===== config.mk =====
export PLATFORM = asap7
export DESIGN_NAME = writeback_ctrl
export DESIGN_NICKNAME = d
export VERILOG_FILES = /design/src/rtl/wb_pkg.sv /design/src/rtl/load_extend.sv /design/src/rtl/writeback_ctrl.sv
export SDC_FILE = /design/constraint.sdc
export NUM_CORES = 1
export LEC_CHECK = 0
export ABC_AREA = 0
export BUFFER_PORTS_ARGS = -buffer_cell BUFx2_ASAP7_75t_R
export CORE_AREA = 1 1 18.5 18.7
export CORNER = BC
export DETAILED_ROUTE_END_ITERATION = 10
export DIE_AREA = 0 0 19.5 19.7
export PLACE_DENSITY_LB_ADDON = 0.25
export SLEW_MARGIN = 5
export SYNTH_ARGS = -nofsm -noshare
export SYNTH_HDL_FRONTEND = slang
export SYNTH_SLANG_ARGS = --single-unit

===== constraint.sdc =====
# times in ps, capacitances in fF
create_clock -name clk_i -period 280 [get_ports clk_i]
set_clock_uncertainty 15 [all_clocks]
set_input_delay 56 -clock clk_i [delete_from_list [all_inputs] [get_ports clk_i]]
set_output_delay 56 -clock clk_i [all_outputs]
set_load 2 [all_outputs]

===== src/rtl/wb_pkg.sv =====
`default_nettype none
// ============================================================================
// Module   : wb_pkg
// Purpose  : Shared types for the writeback stage (result source, load size,
//            W-slot state and a reference slot record).
// Revision : 1.0  initial release
// ============================================================================
package wb_pkg;

  localparam int DATA_W = 32;
  localparam int REG_AW = 5;
  localparam int OFF_W  = $clog2(DATA_W / 8);

  typedef enum logic [1:0] {
    RES_ALU  = 2'b00,
    RES_MEM  = 2'b01,
    RES_LINK = 2'b10,
    RES_RSVD = 2'b11
  } result_src_e;

  typedef enum logic [1:0] {
    SZ_BYTE = 2'b00,
    SZ_HALF = 2'b01,
    SZ_WORD = 2'b10,
    SZ_FULL = 2'b11
  } mem_size_e;

  typedef enum logic [1:0] {
    ST_EMPTY     = 2'b00,
    ST_FULL      = 2'b01,
    ST_WAIT_MEM  = 2'b10,
    ST_LOAD_DONE = 2'b11
  } wb_state_e;

  typedef struct packed {
    logic              reg_write;
    logic [REG_AW-1:0] reg_dst;
    result_src_e       result_src;
    logic [DATA_W-1:0] alu_out;
    logic [DATA_W-1:0] link;
    mem_size_e         mem_size;
    logic              mem_unsigned;
    logic [OFF_W-1:0]  addr_lo;
  } slot_t;

endpackage
`default_nettype wire


===== src/rtl/load_extend.sv =====
`default_nettype none
// ============================================================================
// Module   : load_extend
// Purpose  : Combinational lane extraction and sign/zero extension of loads.
// Revision : 1.0  initial release
// ============================================================================
module load_extend
  import wb_pkg::*;
#(
  parameter  int DATA_W = 32,
  localparam int OFF_W  = $clog2(DATA_W / 8)
) (
  input  logic [DATA_W-1:0] data,
  input  mem_size_e         size,
  input  logic              is_unsigned,
  input  logic [OFF_W-1:0]  offset,
  output logic [DATA_W-1:0] result
);

  // Misaligned low offset bits are dropped by masking before the lane shift.
  logic [OFF_W-1:0] w_half_off;
  logic [OFF_W-1:0] w_word_off;
  logic [7:0]       w_byte;
  logic [15:0]      w_half;
  logic [31:0]      w_word;
  logic [DATA_W-1:0] w_word_ext;

  assign w_half_off = offset & ~OFF_W'(1);
  assign w_word_off = offset & ~OFF_W'(3);
  assign w_byte     = 8'(data >> {offset, 3'b000});
  assign w_half     = 16'(data >> {w_half_off, 3'b000});
  assign w_word     = 32'(data >> {w_word_off, 3'b000});
  assign w_word_ext = is_unsigned ? DATA_W'(w_word) : DATA_W'($signed(w_word));

  always_comb begin
    result = data;
    case (size)
      SZ_BYTE: result = is_unsigned ? DATA_W'(w_byte) : DATA_W'($signed(w_byte));
      SZ_HALF: result = is_unsigned ? DATA_W'(w_half) : DATA_W'($signed(w_half));
      SZ_WORD: result = w_word_ext;
      default: result = (DATA_W == 32) ? w_word_ext : data;
    endcase
  end

endmodule
`default_nettype wire


===== src/rtl/writeback_ctrl.sv =====
`default_nettype none
// ============================================================================
// Module   : writeback_ctrl
// Purpose  : W-stage slot that waits for load data, selects the result and
//            drives the register-file write port. WB_LOAD_EXT_EN enables
//            byte/half/word load extraction; otherwise loads pass unmodified.
// Revision : 1.0  initial release
// ============================================================================
module writeback_ctrl
  import wb_pkg::*;
#(
  parameter  int DATA_W = 32,
  parameter  int REG_AW = 5,
  localparam int OFF_W  = $clog2(DATA_W / 8)
) (
  input  logic              clk_i,
  input  logic              rst_i,
  input  logic              valid_m_i,
  output logic              ready_w_o,
  input  logic              reg_write_m_i,
  input  logic [REG_AW-1:0] reg_dst_m_i,
  input  logic [1:0]        result_src_m_i,
  input  logic [DATA_W-1:0] alu_out_m_i,
  input  logic [DATA_W-1:0] link_m_i,
  input  logic [1:0]        mem_size_m_i,
  input  logic              mem_unsigned_m_i,
  input  logic [OFF_W-1:0]  addr_lo_m_i,
  input  logic              mem_rvalid_i,
  input  logic [DATA_W-1:0] mem_rdata_i,
  output logic              valid_w_o,
  output logic              reg_write_w_o,
  output logic [REG_AW-1:0] reg_dst_w_o,
  output logic [DATA_W-1:0] result_w_o
);

  wb_state_e         r_state;
  wb_state_e         w_next_state;
  logic              r_out_of_reset;
  logic              r_reg_write;
  logic [REG_AW-1:0] r_reg_dst;
  result_src_e       r_src;
  logic [DATA_W-1:0] r_alu;
  logic [DATA_W-1:0] r_link;
  logic [DATA_W-1:0] r_load;
  logic [DATA_W-1:0] w_load_val;
  logic [DATA_W-1:0] w_result;
  logic              w_ready;
  logic              w_valid;
  logic              w_capture;

  // ready stays low until the first edge after reset release.
  assign w_ready   = r_out_of_reset && (r_state != ST_WAIT_MEM);
  assign w_capture = valid_m_i && w_ready;
  assign w_valid   = (r_state == ST_FULL) || (r_state == ST_LOAD_DONE);

  always_ff @(posedge clk_i or negedge rst_i) begin
    if (!rst_i) begin
      r_state        <= ST_EMPTY;
      r_out_of_reset <= 1'b0;
    end else begin
      r_state        <= w_next_state;
      r_out_of_reset <= 1'b1;
    end
  end

  always_comb begin
    w_next_state = r_state;
    case (r_state)
      ST_WAIT_MEM: if (mem_rvalid_i) w_next_state = ST_LOAD_DONE;
      default: begin
        if (w_capture)
          w_next_state = (result_src_m_i == RES_MEM) ? ST_WAIT_MEM : ST_FULL;
        else
          w_next_state = ST_EMPTY;
      end
    endcase
  end

  always_ff @(posedge clk_i or negedge rst_i) begin
    if (!rst_i) begin
      r_reg_write <= 1'b0;
      r_reg_dst   <= '0;
      r_src       <= RES_ALU;
      r_alu       <= '0;
      r_link      <= '0;
      r_load      <= '0;
    end else begin
      if (w_capture) begin
        r_reg_write <= reg_write_m_i;
        r_reg_dst   <= reg_dst_m_i;
        r_src       <= result_src_e'(result_src_m_i);
        r_alu       <= alu_out_m_i;
        r_link      <= link_m_i;
      end
      if ((r_state == ST_WAIT_MEM) && mem_rvalid_i)
        r_load <= mem_rdata_i;
    end
  end

`ifdef WB_LOAD_EXT_EN
  mem_size_e        r_size;
  logic             r_uns;
  logic [OFF_W-1:0] r_addr_lo;

  always_ff @(posedge clk_i or negedge rst_i) begin
    if (!rst_i) begin
      r_size    <= SZ_BYTE;
      r_uns     <= 1'b0;
      r_addr_lo <= '0;
    end else if (w_capture) begin
      r_size    <= mem_size_e'(mem_size_m_i);
      r_uns     <= mem_unsigned_m_i;
      r_addr_lo <= addr_lo_m_i;
    end
  end

  load_extend #(.DATA_W(DATA_W)) u_load_extend (
    .data        (r_load),
    .size        (r_size),
    .is_unsigned (r_uns),
    .offset      (r_addr_lo),
    .result      (w_load_val)
  );
`else
  logic w_unused_ext;
  assign w_unused_ext = ^{mem_size_m_i, mem_unsigned_m_i, addr_lo_m_i};
  assign w_load_val   = r_load;
`endif

  always_comb begin
    w_result = r_alu;
    case (r_src)
      RES_MEM:  w_result = w_load_val;
      RES_LINK: w_result = r_link;
      default:  w_result = r_alu;
    endcase
    ready_w_o     = w_ready;
    valid_w_o     = w_valid;
    reg_write_w_o = w_valid && r_reg_write && (r_reg_dst != '0);
    reg_dst_w_o   = w_valid ? r_reg_dst : '0;
    result_w_o    = w_valid ? w_result : '0;
  end

endmodule
`default_nettype wire

Yosys cells after proc, flatten, opt, wreduce, memory -nomap -nowiden:

Index checks and enable logic that the tools add are counted.
W data, S select, Z words.

* output and inout bits: 40
* register bits: 107
* logic and storage cells: 30

* eq/ne operators: 8
* reduce and logical (&&, ||, !) cells: 7
* mux-type cells: 7

Operator list (count)
* $pmux W32 S2: 1
* $mux W32: 1
* $mux W2: 4
* $eq A2 B1 Y1 const B: 3
* $eq A2 B2 Y1 const B: 3
* $logic_and A1 B1 Y1: 5
* $mux W5: 1
* $reduce_bool A5 Y1: 1
* $ne A2 B2 Y1 const B: 2
* $logic_or A1 B1 Y1: 1

Depth between registers and ports, before layout:

Gate-level depths: netlist of the first run.

* word-level depth: 5
* gate-level depth with buffers: 7

Worst setup path before layout of the first run:

No wires, ideal clock.

* path kind: flip-flop to output port
* start point: register r_src[0]
* end point: output port result_w_o[31]
* arrival: 151.7 ps
* path buffers: 2
* data required time: 209.0 ps
* path slack: 57.3 ps
* cell stages (with the launch flop): 6
* cell sequence: DFFASRHQNx1 -> BUFx3 -> BUFx3 -> NAND2x1 -> OAI22x1 -> OA21x2

* longest elaborated chain between the ends: 3
* elaborated cells between the ends (all ways): 4
* those cells by class: eq/ne (2); mux (2)

Ends and longest elaborated chain
* from (decl): RTL line writeback_ctrl.sv:41 `result_src_e r_src;`
* from (signal assigned): RTL line writeback_ctrl.sv:91 `r_src <= result_src_e'(result_src_m_i);`
* $eq A2 B2 Y1 or $eq A2 B1 Y1 (tied branches): RTL line writeback_ctrl.sv:132 `case (r_src)`
* $pmux W32 S2 (*): RTL line writeback_ctrl.sv:132
* $mux W32 (*): RTL line writeback_ctrl.sv:141 `result_w_o = w_valid ? w_result : '0;`
* to (decl): RTL line writeback_ctrl.sv:33 `output logic [DATA_W-1:0] result_w_o`

Mark *: on every way between the ends. The rest lies on a longest branch, timed or not.

Worst setup path after layout of the first run:

* start point: register r_src[0]
* end point: output port result_w_o[8]

Same word-level chain as after synthesis.

==> results.py, run 1 <==
metrics = {
    "pwr": {
        "share_comb_of_total_power_pct": 43.2,
        "ir_worst_vdd_uv": 3590,
        "internal_power_w": 0.00142,
        "power.net_switching_w": 0.000794,
        "power_per_cell_area_nw_per_um2": 19800,
        "share_of_total_power_in_sequential_cells_pct": 41.3,
        "swShare_pct": 35.8,
        "power.leakage_nw": 54.8,
        "clkPwrFrac_pct": 15.5,
    },
    "synth": {
        "post_synth_main_area_contributors": "DFFASRHQNx1_ASAP7_75t_R (50%), NOR2x1_ASAP7_75t_R (13%), AO21x1_ASAP7_75t_R (11%)",
        "post_synth.cell_area_avg_um2": 0.148,
        "synth_warnings": 1,
        "synth_largest_type_area_fraction_pct": 50.0,
        "synth.largest_area_cell": "DFFASRHQNx1_ASAP7_75t_R",
        "register_bit_total_from_synthesis": 107,
        "syn_area_um2": 81.1,
        "distinct_cells_synth": 22,
        "yosysSeqAreaShare_pct": 50.0,
        "netlist_instances": 548,
    },
    "clocking": {
        "clockRootBuffer": "BUFx4_ASAP7_75t_R",
        "clkTransAtPathRegs_ps": 24,
        "numCtsBuffers": 9,
        "numClockSinks": 107,
        "clk_latency_ps": 54,
        "number_of_levels_in_the_clock_h_tree": 3,
        "tritoncts_clock_tree": "built",
        "cts-root-to-sink-buffers": 2,
    },
    "setup_path": {
        "timing.critical_path.from_type": "flip-flop",
        "critPathBufInv": 4,
        "critical_path_arrival_ps": 218,
        "critical_path.cell_chain": "BUFx3 > BUFx24 > BUFx6f > NAND2x1 > OA211x2 > OA21x2 > BUFx2",
        "cpPeakStageDelay_ps": 46,
        "critPathCaptureType": "primary output",
        "crit_fanout": 6,
        "timing.critical_path.slowest_stage_cell": "DFFASRHQNx1_ASAP7_75t_R",
        "worst-endpoint-required_ps": 209,
        "worst-setup-path-type": "reg2out",
        "worst_path_dominant_cell_family": "buffers and inverters",
    },
    "cells_and_area": {
        "final_layout_size_suffix_gt1_share_pct": 42.9,
        "leading_cell_types_in_the_layout_fill_and_taps_excluded": "BUFx2_ASAP7_75t_R (241), NOR2x1_ASAP7_75t_R (117), TIEHIx1_ASAP7_75t_R (108)",
        "syn_to_final_growth_pct": 37.8,
        "area_of_combinational_cells_with_multiple_inputs_um2": 34.8,
        "nNetsFinal": 1027,
        "num_antenna_cells": 0,
        "final_common_cell": "BUFx2_ASAP7_75t_R",
        "regArea_um2": 40.6,
        "fill_cells": 1551,
    },
    "sta": {
        "report.final.hold_viol_count": 0,
        "report.final.setup_viol": 32,
        "final.min_clock_period_ps": 289,
        "rsz0062_at_grt": "true",
        "summed_negative_setup_slack_over_all_endpoints_ps": -188,
        "post-route-period-util_pct": 103,
        "fin_ws_ps": -8.53,
        "max-slew-margin-rel_pct": 55.2,
        "final_max_slew_viol_count": 0,
        "transition_time_at_the_pin_with_the_least_slew_margin_ps": 143,
        "maxClockFrequency_ghz": 3.47,
    },
    "floorplan": {
        "std_cell_rows": 65,
        "die-width_um": 19.5,
        "io-pin-count": 153,
        "initial_core_util_pct": 26.5,
        "floorplan.core_area_um2": 306,
        "die_h_um": 19.7,
        "die-area_um2": 384,
    },
    "flow_run": {
        "cap_viol_max_count": 0,
    },
    "place": {
        "place_hpwl_mm": 1.36,
        "numPortBuffers": 147,
        "setup_slack_at_placement_ps": 29.9,
        "globalplace.congestion": 0.523,
    },
    "route": {
        "remaining_drc_errors": 0,
        "detail_route.iter0.violations": 132,
        "dr_total_vias": 6350,
        "drt.antenna.violating_nets": 0,
        "wl_per_cell_um": 2.00,
        "routed_wl_mm": 2.09,
        "detailedRoute.firstPassIterationCount": 4,
        "drt-vias-per-instance": 6.05,
    },
    "grt": {
        "grt_start_max_net_pins": 55,
        "globalRouteTotalUtil_pct": 6.68,
        "grt_overflow_total": 0,
        "first_global_vias": 5963,
        "grt_pass1_wl_mm": 3.19,
    },
    "status": {
        "violations_in_the_final_reports": "setup timing",
        "result_of_the_run": "complete, but fails checks",
    },
    "min_path": {
        "hold_path_class": "in2async",
    },
}
[logic make-up (layout without fill, tap and decap cells)]
kind of cell / after synthesis / after routing / share of synthesized area [%]
flops: 107 / 107 / 50.0
simple gates: 170 / 170 / 18.5
buf+inv: 74 / 337 / 7.23
compound gates: 195 / 195 / 24.0
xor+xnor: 1 / 2 / 0.198
other cells: 1 / 108 / 0.0540
[power groups by stage]
| stage | combinational [W] | clock [W] | sequential (W) |
|---|---|---|---|
| 2_1_floorplan | 0.000701 | 0 | 0.000917 |
| 3_3_place_gp | 0.000836 | 0 | 0.000935 |
| 3_5_place_dp | 0.000839 | 0 | 0.000935 |
| 4_1_cts | 0.000956 | 0.000354 | 0.000919 |
| 5_1_grt | 0.00101 | 0.000368 | 0.000930 |
| 6_report | 0.000957 | 0.000344 | 0.000916 |
[final cells by class]
| type | count | area share [%] |
|---|---|---|
| Multi-Input combinational cell | 367 | 31.2 |
| Clock buffer | 11 | 1.19 |
| Tie cell | 108 | 4.23 |
| Tap cell | 130 | 3.39 |
| Inverter | 31 | 1.32 |
| Timing Repair Buffer | 290 | 21.8 |
| Clock inverter | 5 | 0.639 |
| Sequential cell | 107 | 36.3 |
[through the flow]
stage | std cells | area [um^2] | hold slack (ps) | util [%] | total power (W)
2_1_floorplan | 655 | 85.7 | 24.1 | - | 0.00162
3_3_place_gp | 912 | 98.9 | 35.9 | 32.3 | 0.00177
3_5_place_dp | 912 | 98.9 | 35.8 | 32.3 | 0.00177
4_1_cts | 1045 | 111 | 1.17 | 36.4 | 0.00223
5_1_grt | 1049 | 112 | 2.72 | 36.5 | 0.00231
6_report | 1049 | 112 | 2.46 | 36.5 | 0.00222
[synthesized netlist by cell type]
master                     n
INVx2_ASAP7_75t_R          1
AO32x1_ASAP7_75t_R         1
XOR2x2_ASAP7_75t_R         1
BUFx6f_ASAP7_75t_R         9
TIEHIx1_ASAP7_75t_R        1
NOR2x1_ASAP7_75t_R       117
OR3x1_ASAP7_75t_R          1
OAI22x1_ASAP7_75t_R        9
AND5x1_ASAP7_75t_R         1
INVx1_ASAP7_75t_R         29
BUFx12f_ASAP7_75t_R        2
NAND2x1_ASAP7_75t_R       49
BUFx2_ASAP7_75t_R         17
NAND2x2_ASAP7_75t_R        1
BUFx3_ASAP7_75t_R         13
AND3x1_ASAP7_75t_R         1
OA21x2_ASAP7_75t_R        34
BUFx4f_ASAP7_75t_R         2
DFFASRHQNx1_ASAP7_75t_R  107
AO21x1_ASAP7_75t_R       104
OA211x2_ASAP7_75t_R       47
INVx4_ASAP7_75t_R          1
[routing by layer]
layer	vias to the layer above	share of wire, %	wire [um]	global-route usage, %
M1	2453	-	-	-
M2	3476	44	923	16.3
M3	335	45	933	12.5
M4	86	7.2	150	2.07
M5	0	4.1	86	1.97
M6	0	0	0	0
M7	-	0	0	0
[sequential cells by signal, indices dropped and copies added (netlist names)]
register and count:
r_src 2, r_alu 32, r_reg_dst 5, r_load 32
r_out_of_reset 1, r_state 2, r_link 32, r_reg_write 1
[worst paths after layout]
check	start	slack, ps	cells after the start	end
setup / recovery	r_src[0]	-9	7	result_w_o[8]
hold / removal	rst_i	2	1	r_alu[2]
setup reg to reg	r_state[0]	16	5	r_alu[23]
hold reg to reg	r_alu[15]	36	2	r_alu[15]
max in group asynchronous	rst_i	175	2	r_link[21]
min in group clk_i	reg_dst_m_i[4]	8	3	r_reg_dst[4]
[worst reg2reg max path, delay by kind of cell, from the launching register on]
family | cells | stage delay (ps)
buffers and inverters | 2 | 51
and+or+nand+nor | 1 | 62
DFF | 1 | 54
AOI/OAI and AO/OA | 2 | 68
[repair_timing]
action                     in CTS  in global routing
hold buffers                  101                  2
setup buffers                   9                  0
hold endpoints to repair      101                  2
setup endpoints to repair      32                 32
cloned                          7                  2
resized for setup              31                  3
pin swaps                       4                  7
Power figures use the tool's default switching activity.
==> run 2, diff against run 1 <==
CORE_AREA = 1 1 12.9 13.1   (was 1 1 18.5 18.7)
DIE_AREA = 0 0 13.9 14.1   (was 0 0 19.5 19.7)
==> run 2 against run 1 <==
  * The run still ends with setup timing unresolved
  * Clock power shrank 3%
  * Fmax increased by 2.1%
  * Routed wire length is 12% lower
  * Largest cell class unchanged
==> results.py, run 2 (same netlist as run 1, synthesis figures left out) <==
metrics = {
    "status": {
        "result_of_the_run": "complete, but fails checks",
        "violations_in_the_final_reports": "setup timing",
    },
    "sta": {
        "final_max_slew_viol_count": 0,
        "summed_negative_setup_slack_over_all_endpoints_ps": -20.4,
        "fin_ws_ps": -2.59,
        "max-slew-margin-rel_pct": 57.6,
        "report.final.hold_viol_count": 0,
        "maxClockFrequency_ghz": 3.54,
        "transition_time_at_the_pin_with_the_least_slew_margin_ps": 136,
        "rsz0062_at_grt": "true",
        "final.min_clock_period_ps": 283,
        "report.final.setup_viol": 16,
        "post-route-period-util_pct": 101,
    },
    "route": {
        "drt-vias-per-instance": 6.51,
        "wl_per_cell_um": 1.87,
        "remaining_drc_errors": 0,
        "detailedRoute.firstPassIterationCount": 4,
        "dr_total_vias": 6397,
        "routed_wl_mm": 1.84,
        "drt.antenna.violating_nets": 0,
        "detail_route.iter0.violations": 189,
    },
    "setup_path": {
        "crit_fanout": 6,
        "critical_path_arrival_ps": 212,
        "timing.rr.start": "r_state[0]",
        "regToRegSetupSlack_ps": 27,
        "worstReg2RegEnd": "r_link[2]",
        "worst-setup-path-type": "reg2out",
        "critPathCaptureType": "primary output",
        "worst-endpoint-required_ps": 209,
        "timing.critical_path.from_type": "flip-flop",
        "reg2regPathDepth": 5,
    },
    "clocking": {
        "cts-root-to-sink-buffers": 2,
        "clkTransAtPathRegs_ps": 23,
        "clockRootBuffer": "BUFx4_ASAP7_75t_R",
        "number_of_levels_in_the_clock_h_tree": 3,
        "numClockSinks": 107,
        "numCtsBuffers": 9,
        "tritoncts_clock_tree": "built",
        "clk_latency_ps": 50,
    },
    "grt": {
        "grt_start_max_net_pins": 99,
        "grt_overflow_total": 0,
        "globalRouteTotalUtil_pct": 11.1,
        "first_global_vias": 5779,
        "grt_pass1_wl_mm": 2.77,
    },
    "cells_and_area": {
        "layout.core_utilization_pct": 76.5,
        "fill_cells": 647,
        "area_of_combinational_cells_with_multiple_inputs_um2": 35.1,
        "stdcell_count": 983,
        "leading_cell_types_in_the_layout_fill_and_taps_excluded": "BUFx2_ASAP7_75t_R (219), NOR2x1_ASAP7_75t_R (117), TIEHIx1_ASAP7_75t_R (108)",
        "final_common_cell": "BUFx2_ASAP7_75t_R",
        "largestRegisters": "r_alu: 32 flops, r_link: 32 flops, r_load: 32 flops",
        "regArea_um2": 40.6,
        "num_antenna_cells": 0,
        "stdcell_area_um2": 108,
        "nNetsFinal": 1003,
        "syn_to_final_growth_pct": 32.7,
        "final_layout_size_suffix_gt1_share_pct": 41.3,
    },
    "floorplan": {
        "die-area_um2": 196,
        "die_h_um": 14.1,
        "die-width_um": 13.9,
        "io-pin-count": 153,
        "initial_core_util_pct": 57.7,
        "std_cell_rows": 44,
        "floorplan.core_area_um2": 140,
    },
    "pwr": {
        "power.leakage_nw": 52.2,
        "power_per_cell_area_nw_per_um2": 20100,
        "ir_worst_vdd_uv": 5400,
    },
    "min_path": {
        "min_delay_worst_endpoint": "r_alu[1]",
        "whs_path_depth": 2,
        "hold_path_class": "in2reg",
        "hp-start": "alu_out_m_i[1]",
    },
    "place": {
        "place_hpwl_mm": 1.18,
        "numPortBuffers": 147,
        "globalplace.congestion": 0.566,
        "post-place-cells": 862,
        "placed_cell_area_um2": 96.5,
    },
    "flow_run": {
        "cap_viol_max_count": 0,
    },
}
## run 2: cell count changes in the layout (fill, tap and decap cells not counted), sizes merged
| cell | previous run | this run |
|---|---|---|
| NAND2 | 50 | 51 |
| CKINVDC | 1 | 0 |
| BUF | 301 | 276 |
| INV | 35 | 36 |
## run 2: cell type report
class                           count  share of cell area [%]
Clock buffer                       11                    1.29
Timing Repair Buffer              265                    19.9
Inverter                           31                    1.36
Sequential cell                   107                    37.7
Multi-Input combinational cell    368                    32.6
Clock inverter                      5                   0.380
Tie cell                          108                    4.39
Tap cell                           88                    2.39
## run 2: worst max-delay path by stage
stage | from | to
global placement | r_src[0] | result_w_o[23]
detailed placement | r_src[0] | result_w_o[23]
global route | r_src[0] | result_w_o[19]
finish | r_src[0] | result_w_o[7]
CTS | r_src[0] | result_w_o[15]
floorplan | r_src[0] | result_w_o[31]
## run 2: timing repair
action / CTS / global route
setup endpoints to repair: 32 / 32
hold buffers: 41 / 53
endpoints found under the hold margin: 41 / 55
gates resized for setup: 16 / 31
gates cloned: 5 / 1
pin swaps: 3 / 16
setup buffers: 4 / 1
## run 2: routing by layer
metal  wire [um]  vias up  part of all wire, %  track usage (%)
M7             0        -                    0                0
M6             0        0                    0                0
M5            97        2                  5.3             4.82
M4           204      100                   11             3.14
M3           930      504                   51             21.9
M2           605     3384                   33             24.7
M1             -     2407                    -                -
## run 2: stage by stage
stage / setup slack, ps / total power, W / hold WS, ps
6_report: -2.59 / 0.00217 / 2.18
5_1_grt: -9.74 / 0.00224 / -1.75
4_1_cts: -0.987 / 0.00212 / 0.00735
3_5_place_dp: 25.8 / 0.00175 / 37.3
3_3_place_gp: 27.2 / 0.00174 / 35.4
2_1_floorplan: 57.3 / 0.00162 / 24.1
## run 2: critical path, cell delays in order, from the launching register on
cell and delay [ps]:
DFFASRHQNx1_ASAP7_75t_R 47, BUFx3_ASAP7_75t_R 20, INVx5_ASAP7_75t_R 10, BUFx3_ASAP7_75t_R 18, NAND2x1_ASAP7_75t_R 6, OA211x2_ASAP7_75t_R 25
OA21x2_ASAP7_75t_R 17, BUFx2_ASAP7_75t_R 15
## run 2: report_power, final
| group | internal, W | total, W | switching [W] | leakage, nW |
|---|---|---|---|---|
| logic | 0.000498 | 0.000914 | 0.000416 | 38.5 |
| clock network | 0.000136 | 0.000333 | 0.000197 | 1.44 |
| registers | 0.000757 | 0.000920 | 0.000163 | 12.2 |
==> run 3, diff against run 2 <==
SETUP_SLACK_MARGIN = 50.0   (was default)
SYNTH_HIERARCHICAL = 1   (was default)
SYNTH_MINIMUM_KEEP_SIZE = 0   (was default)
==> run 3 against run 2 <==
  * The flow still finishes with violations (setup timing)
  * Critical path type unchanged
  * Synthesized cell count unchanged
  * Clock-buffer cell count unchanged
  * Die area unchanged
  * Final cell count up 0.92%
  * Core utilization up 1.4 points
  * Worst hold slack worse by 0.87 ps
  * Total power up 2.0%
  * Critical path depth unchanged
  * Worst setup slack worse by 0.39 ps
  * Area after synthesis unchanged
  * Clock power about the same
==> results.py, run 3 <==
metrics = {
    "status": {
        "result_of_the_run": "complete, but fails checks",
        "violations_in_the_final_reports": "setup timing",
    },
    "sta": {
        "report.final.hold_viol_count": 0,
        "final.min_clock_period_ps": 283,
        "rsz0062_at_grt": "true",
        "fin_ws_ps": -2.98,
        "final_max_slew_viol_count": 0,
        "report.final.setup_viol": 19,
        "post-route-period-util_pct": 101,
        "transition_time_at_the_pin_with_the_least_slew_margin_ps": 111,
        "summed_negative_setup_slack_over_all_endpoints_ps": -24.4,
        "max-slew-margin-rel_pct": 65.3,
        "maxClockFrequency_ghz": 3.53,
    },
    "cells_and_area": {
        "final_common_cell": "BUFx2_ASAP7_75t_R",
        "leading_cell_types_in_the_layout_fill_and_taps_excluded": "BUFx2_ASAP7_75t_R (208), NOR2x1_ASAP7_75t_R (112), TIEHIx1_ASAP7_75t_R (108)",
        "largestRegisters": "r_alu: 32 flops, r_link: 32 flops, r_load: 32 flops",
        "final_layout_size_suffix_gt1_share_pct": 42.9,
        "syn_to_final_growth_pct": 35.1,
        "num_antenna_cells": 0,
        "nNetsFinal": 1012,
        "layout.core_utilization_pct": 78.0,
    },
    "synth": {
        "yosysSeqAreaShare_pct": 50.0,
        "synth.largest_area_cell": "DFFASRHQNx1_ASAP7_75t_R",
        "synth_warnings": 32,
        "yosys_most_used_dff": "DFFASRHQNx1_ASAP7_75t_R",
        "syn_area_um2": 81.1,
        "netlist_top_cells_count": "NOR2x1_ASAP7_75t_R (117), DFFASRHQNx1_ASAP7_75t_R (107), AO21x1_ASAP7_75t_R (104)",
        "netlist_instances": 548,
        "synth_largest_type_area_fraction_pct": 50.0,
        "postSynth.asyncResetShare_pct": 100,
        "post-synth-top-count-cell": "NOR2x1_ASAP7_75t_R",
        "post_synth.cell_area_avg_um2": 0.148,
        "post_synth_main_area_contributors": "DFFASRHQNx1_ASAP7_75t_R (50%), NOR2x1_ASAP7_75t_R (13%), AO21x1_ASAP7_75t_R (11%)",
        "register_bit_total_from_synthesis": 107,
        "distinct_cells_synth": 22,
    },
    "place": {
        "numPortBuffers": 147,
        "globalplace.congestion": 0.566,
        "setup_slack_at_placement_ps": 25.8,
        "place_hpwl_mm": 1.18,
    },
    "clocking": {
        "cts-root-to-sink-buffers": 2,
        "tritoncts_clock_tree": "built",
        "clkTransAtPathRegs_ps": 23,
        "numClockSinks": 107,
        "clockRootBuffer": "BUFx4_ASAP7_75t_R",
        "numCtsBuffers": 9,
        "number_of_levels_in_the_clock_h_tree": 3,
        "clk_latency_ps": 51,
    },
    "setup_path": {
        "timing.rr.start": "r_state[0]",
        "worstReg2RegEnd": "r_link[2]",
        "endpoint": "result_w_o[11]",
        "critical_path_arrival_ps": 212,
        "regToRegSetupSlack_ps": 48,
        "worst-setup-path-type": "reg2out",
        "crit_fanout": 8,
        "critPathCaptureType": "primary output",
        "worst-endpoint-required_ps": 209,
        "timing.critical_path.from_type": "flip-flop",
        "setup.worst_path.start": "r_src[0]",
        "reg2regPathDepth": 6,
    },
    "pwr": {
        "power.total_w": 0.00221,
        "ir_worst_vdd_uv": 5410,
        "power_per_cell_area_nw_per_um2": 20200,
        "power.leakage_nw": 54.4,
    },
    "route": {
        "remaining_drc_errors": 0,
        "m2_length_um": 607,
        "routed_m3_length_um": 975,
        "routed_wl_mm": 1.91,
        "drt.antenna.violating_nets": 0,
        "m4_wirelength_um": 234,
        "detail_route.iter0.violations": 152,
        "dr_total_vias": 6444,
        "drt-vias-per-instance": 6.50,
        "detailedRoute.firstPassIterationCount": 4,
        "wl_per_cell_um": 1.93,
    },
    "grt": {
        "grt_start_max_net_pins": 99,
        "globalRouteTotalUtil_pct": 11.5,
        "grt_pass1_wl_mm": 2.86,
        "grt_overflow_total": 0,
        "first_global_vias": 5844,
    },
    "floorplan": {
        "std_cell_rows": 44,
        "die-area_um2": 196,
        "io-pin-count": 153,
        "floorplan.core_area_um2": 140,
        "initial_core_util_pct": 57.7,
        "die_h_um": 14.1,
        "die-width_um": 13.9,
    },
    "min_path": {
        "hold_path_class": "in2reg",
    },
    "flow_run": {
        "cap_viol_max_count": 0,
    },
}
-- run 3: critical path, stage by stage, from the launching register on --
cell and delay (ps):
DFFASRHQNx1_ASAP7_75t_R 47, BUFx3_ASAP7_75t_R 20, INVx5_ASAP7_75t_R 11, BUFx12f_ASAP7_75t_R 16
NAND2x1_ASAP7_75t_R 7, OA211x2_ASAP7_75t_R 26, OA21x2_ASAP7_75t_R 17, BUFx3_ASAP7_75t_R 13
-- run 3: worst min-delay path by stage --
stage,from,end,slack (ps),cells past startpoint
after floorplan,rst_i,r_alu[0],24,0
after global placement,r_alu[15],r_alu[15],35,2
after detailed placement,r_alu[15],r_alu[15],37,2
after CTS,reg_dst_m_i[0],r_reg_dst[0],0.007,2
after global routing,mem_rdata_i[22],r_load[22],-2,2
final,link_m_i[9],r_link[9],1,2
-- run 3: where the power goes --
| group | switching, W | leakage [nW] | internal (W) |
|---|---|---|---|
| Sequential | 0.000169 | 12.2 | 0.000757 |
| Combinational | 0.000433 | 40.8 | 0.000518 |
| Clock | 0.000197 | 1.44 | 0.000136 |
| Total | 0.000799 | 54.4 | 0.00141 |
-- run 3: cell type report --
| cell class | count | area, um^2 |
|---|---|---|
| Timing Repair inverter | 4 | 0.365 |
| Tap cell | 88 | 2.57 |
| Multi-Input combinational cell | 368 | 35.6 |
| Tie cell | 108 | 4.72 |
| Timing Repair Buffer | 270 | 22.4 |
| Fill cell | 639 | 31.0 |
| Sequential cell | 107 | 40.6 |
| Clock buffer | 11 | 1.39 |
| Inverter | 31 | 1.52 |
| Clock inverter | 5 | 0.408 |
-- run 3: cells by family after synthesis --
kind of cell	count (synthesis)	synth area share, %
buf+inv	74	7.23
compound gates	195	24.0
simple gates	170	18.5
other cells	1	0.0540
xor+xnor	1	0.198
flops	107	50.0
-- run 3: metal layers --
metal | GRT usage, % | part of all wire (%) | up-vias
M7 | 0 | 0 | -
M6 | 0 | 0 | 0
M5 | 4.74 | 5.0 | 0
M4 | 3.26 | 12 | 110
M3 | 23.0 | 51 | 522
M2 | 25.8 | 32 | 3388
M1 | - | - | 2424
-- run 3: timing repair --
item	4_1_cts	5_1_grt
gates cloned	9	1
resized for setup	54	28
hold endpoints to repair	41	55
hold buffers	41	53
setup buffers	10	0
setup endpoints to repair	35	69
pin swaps	5	14
-- run 3: through the flow --
stage	hold slack (ps)	instance area (um^2)	std cells
after floorplan	24.1	85.7	655
after global placement	35.4	96.5	862
after detailed placement	37.3	96.5	862
after CTS	0.00735	105	938
after global routing	-1.64	110	992
final	1.31	110	992
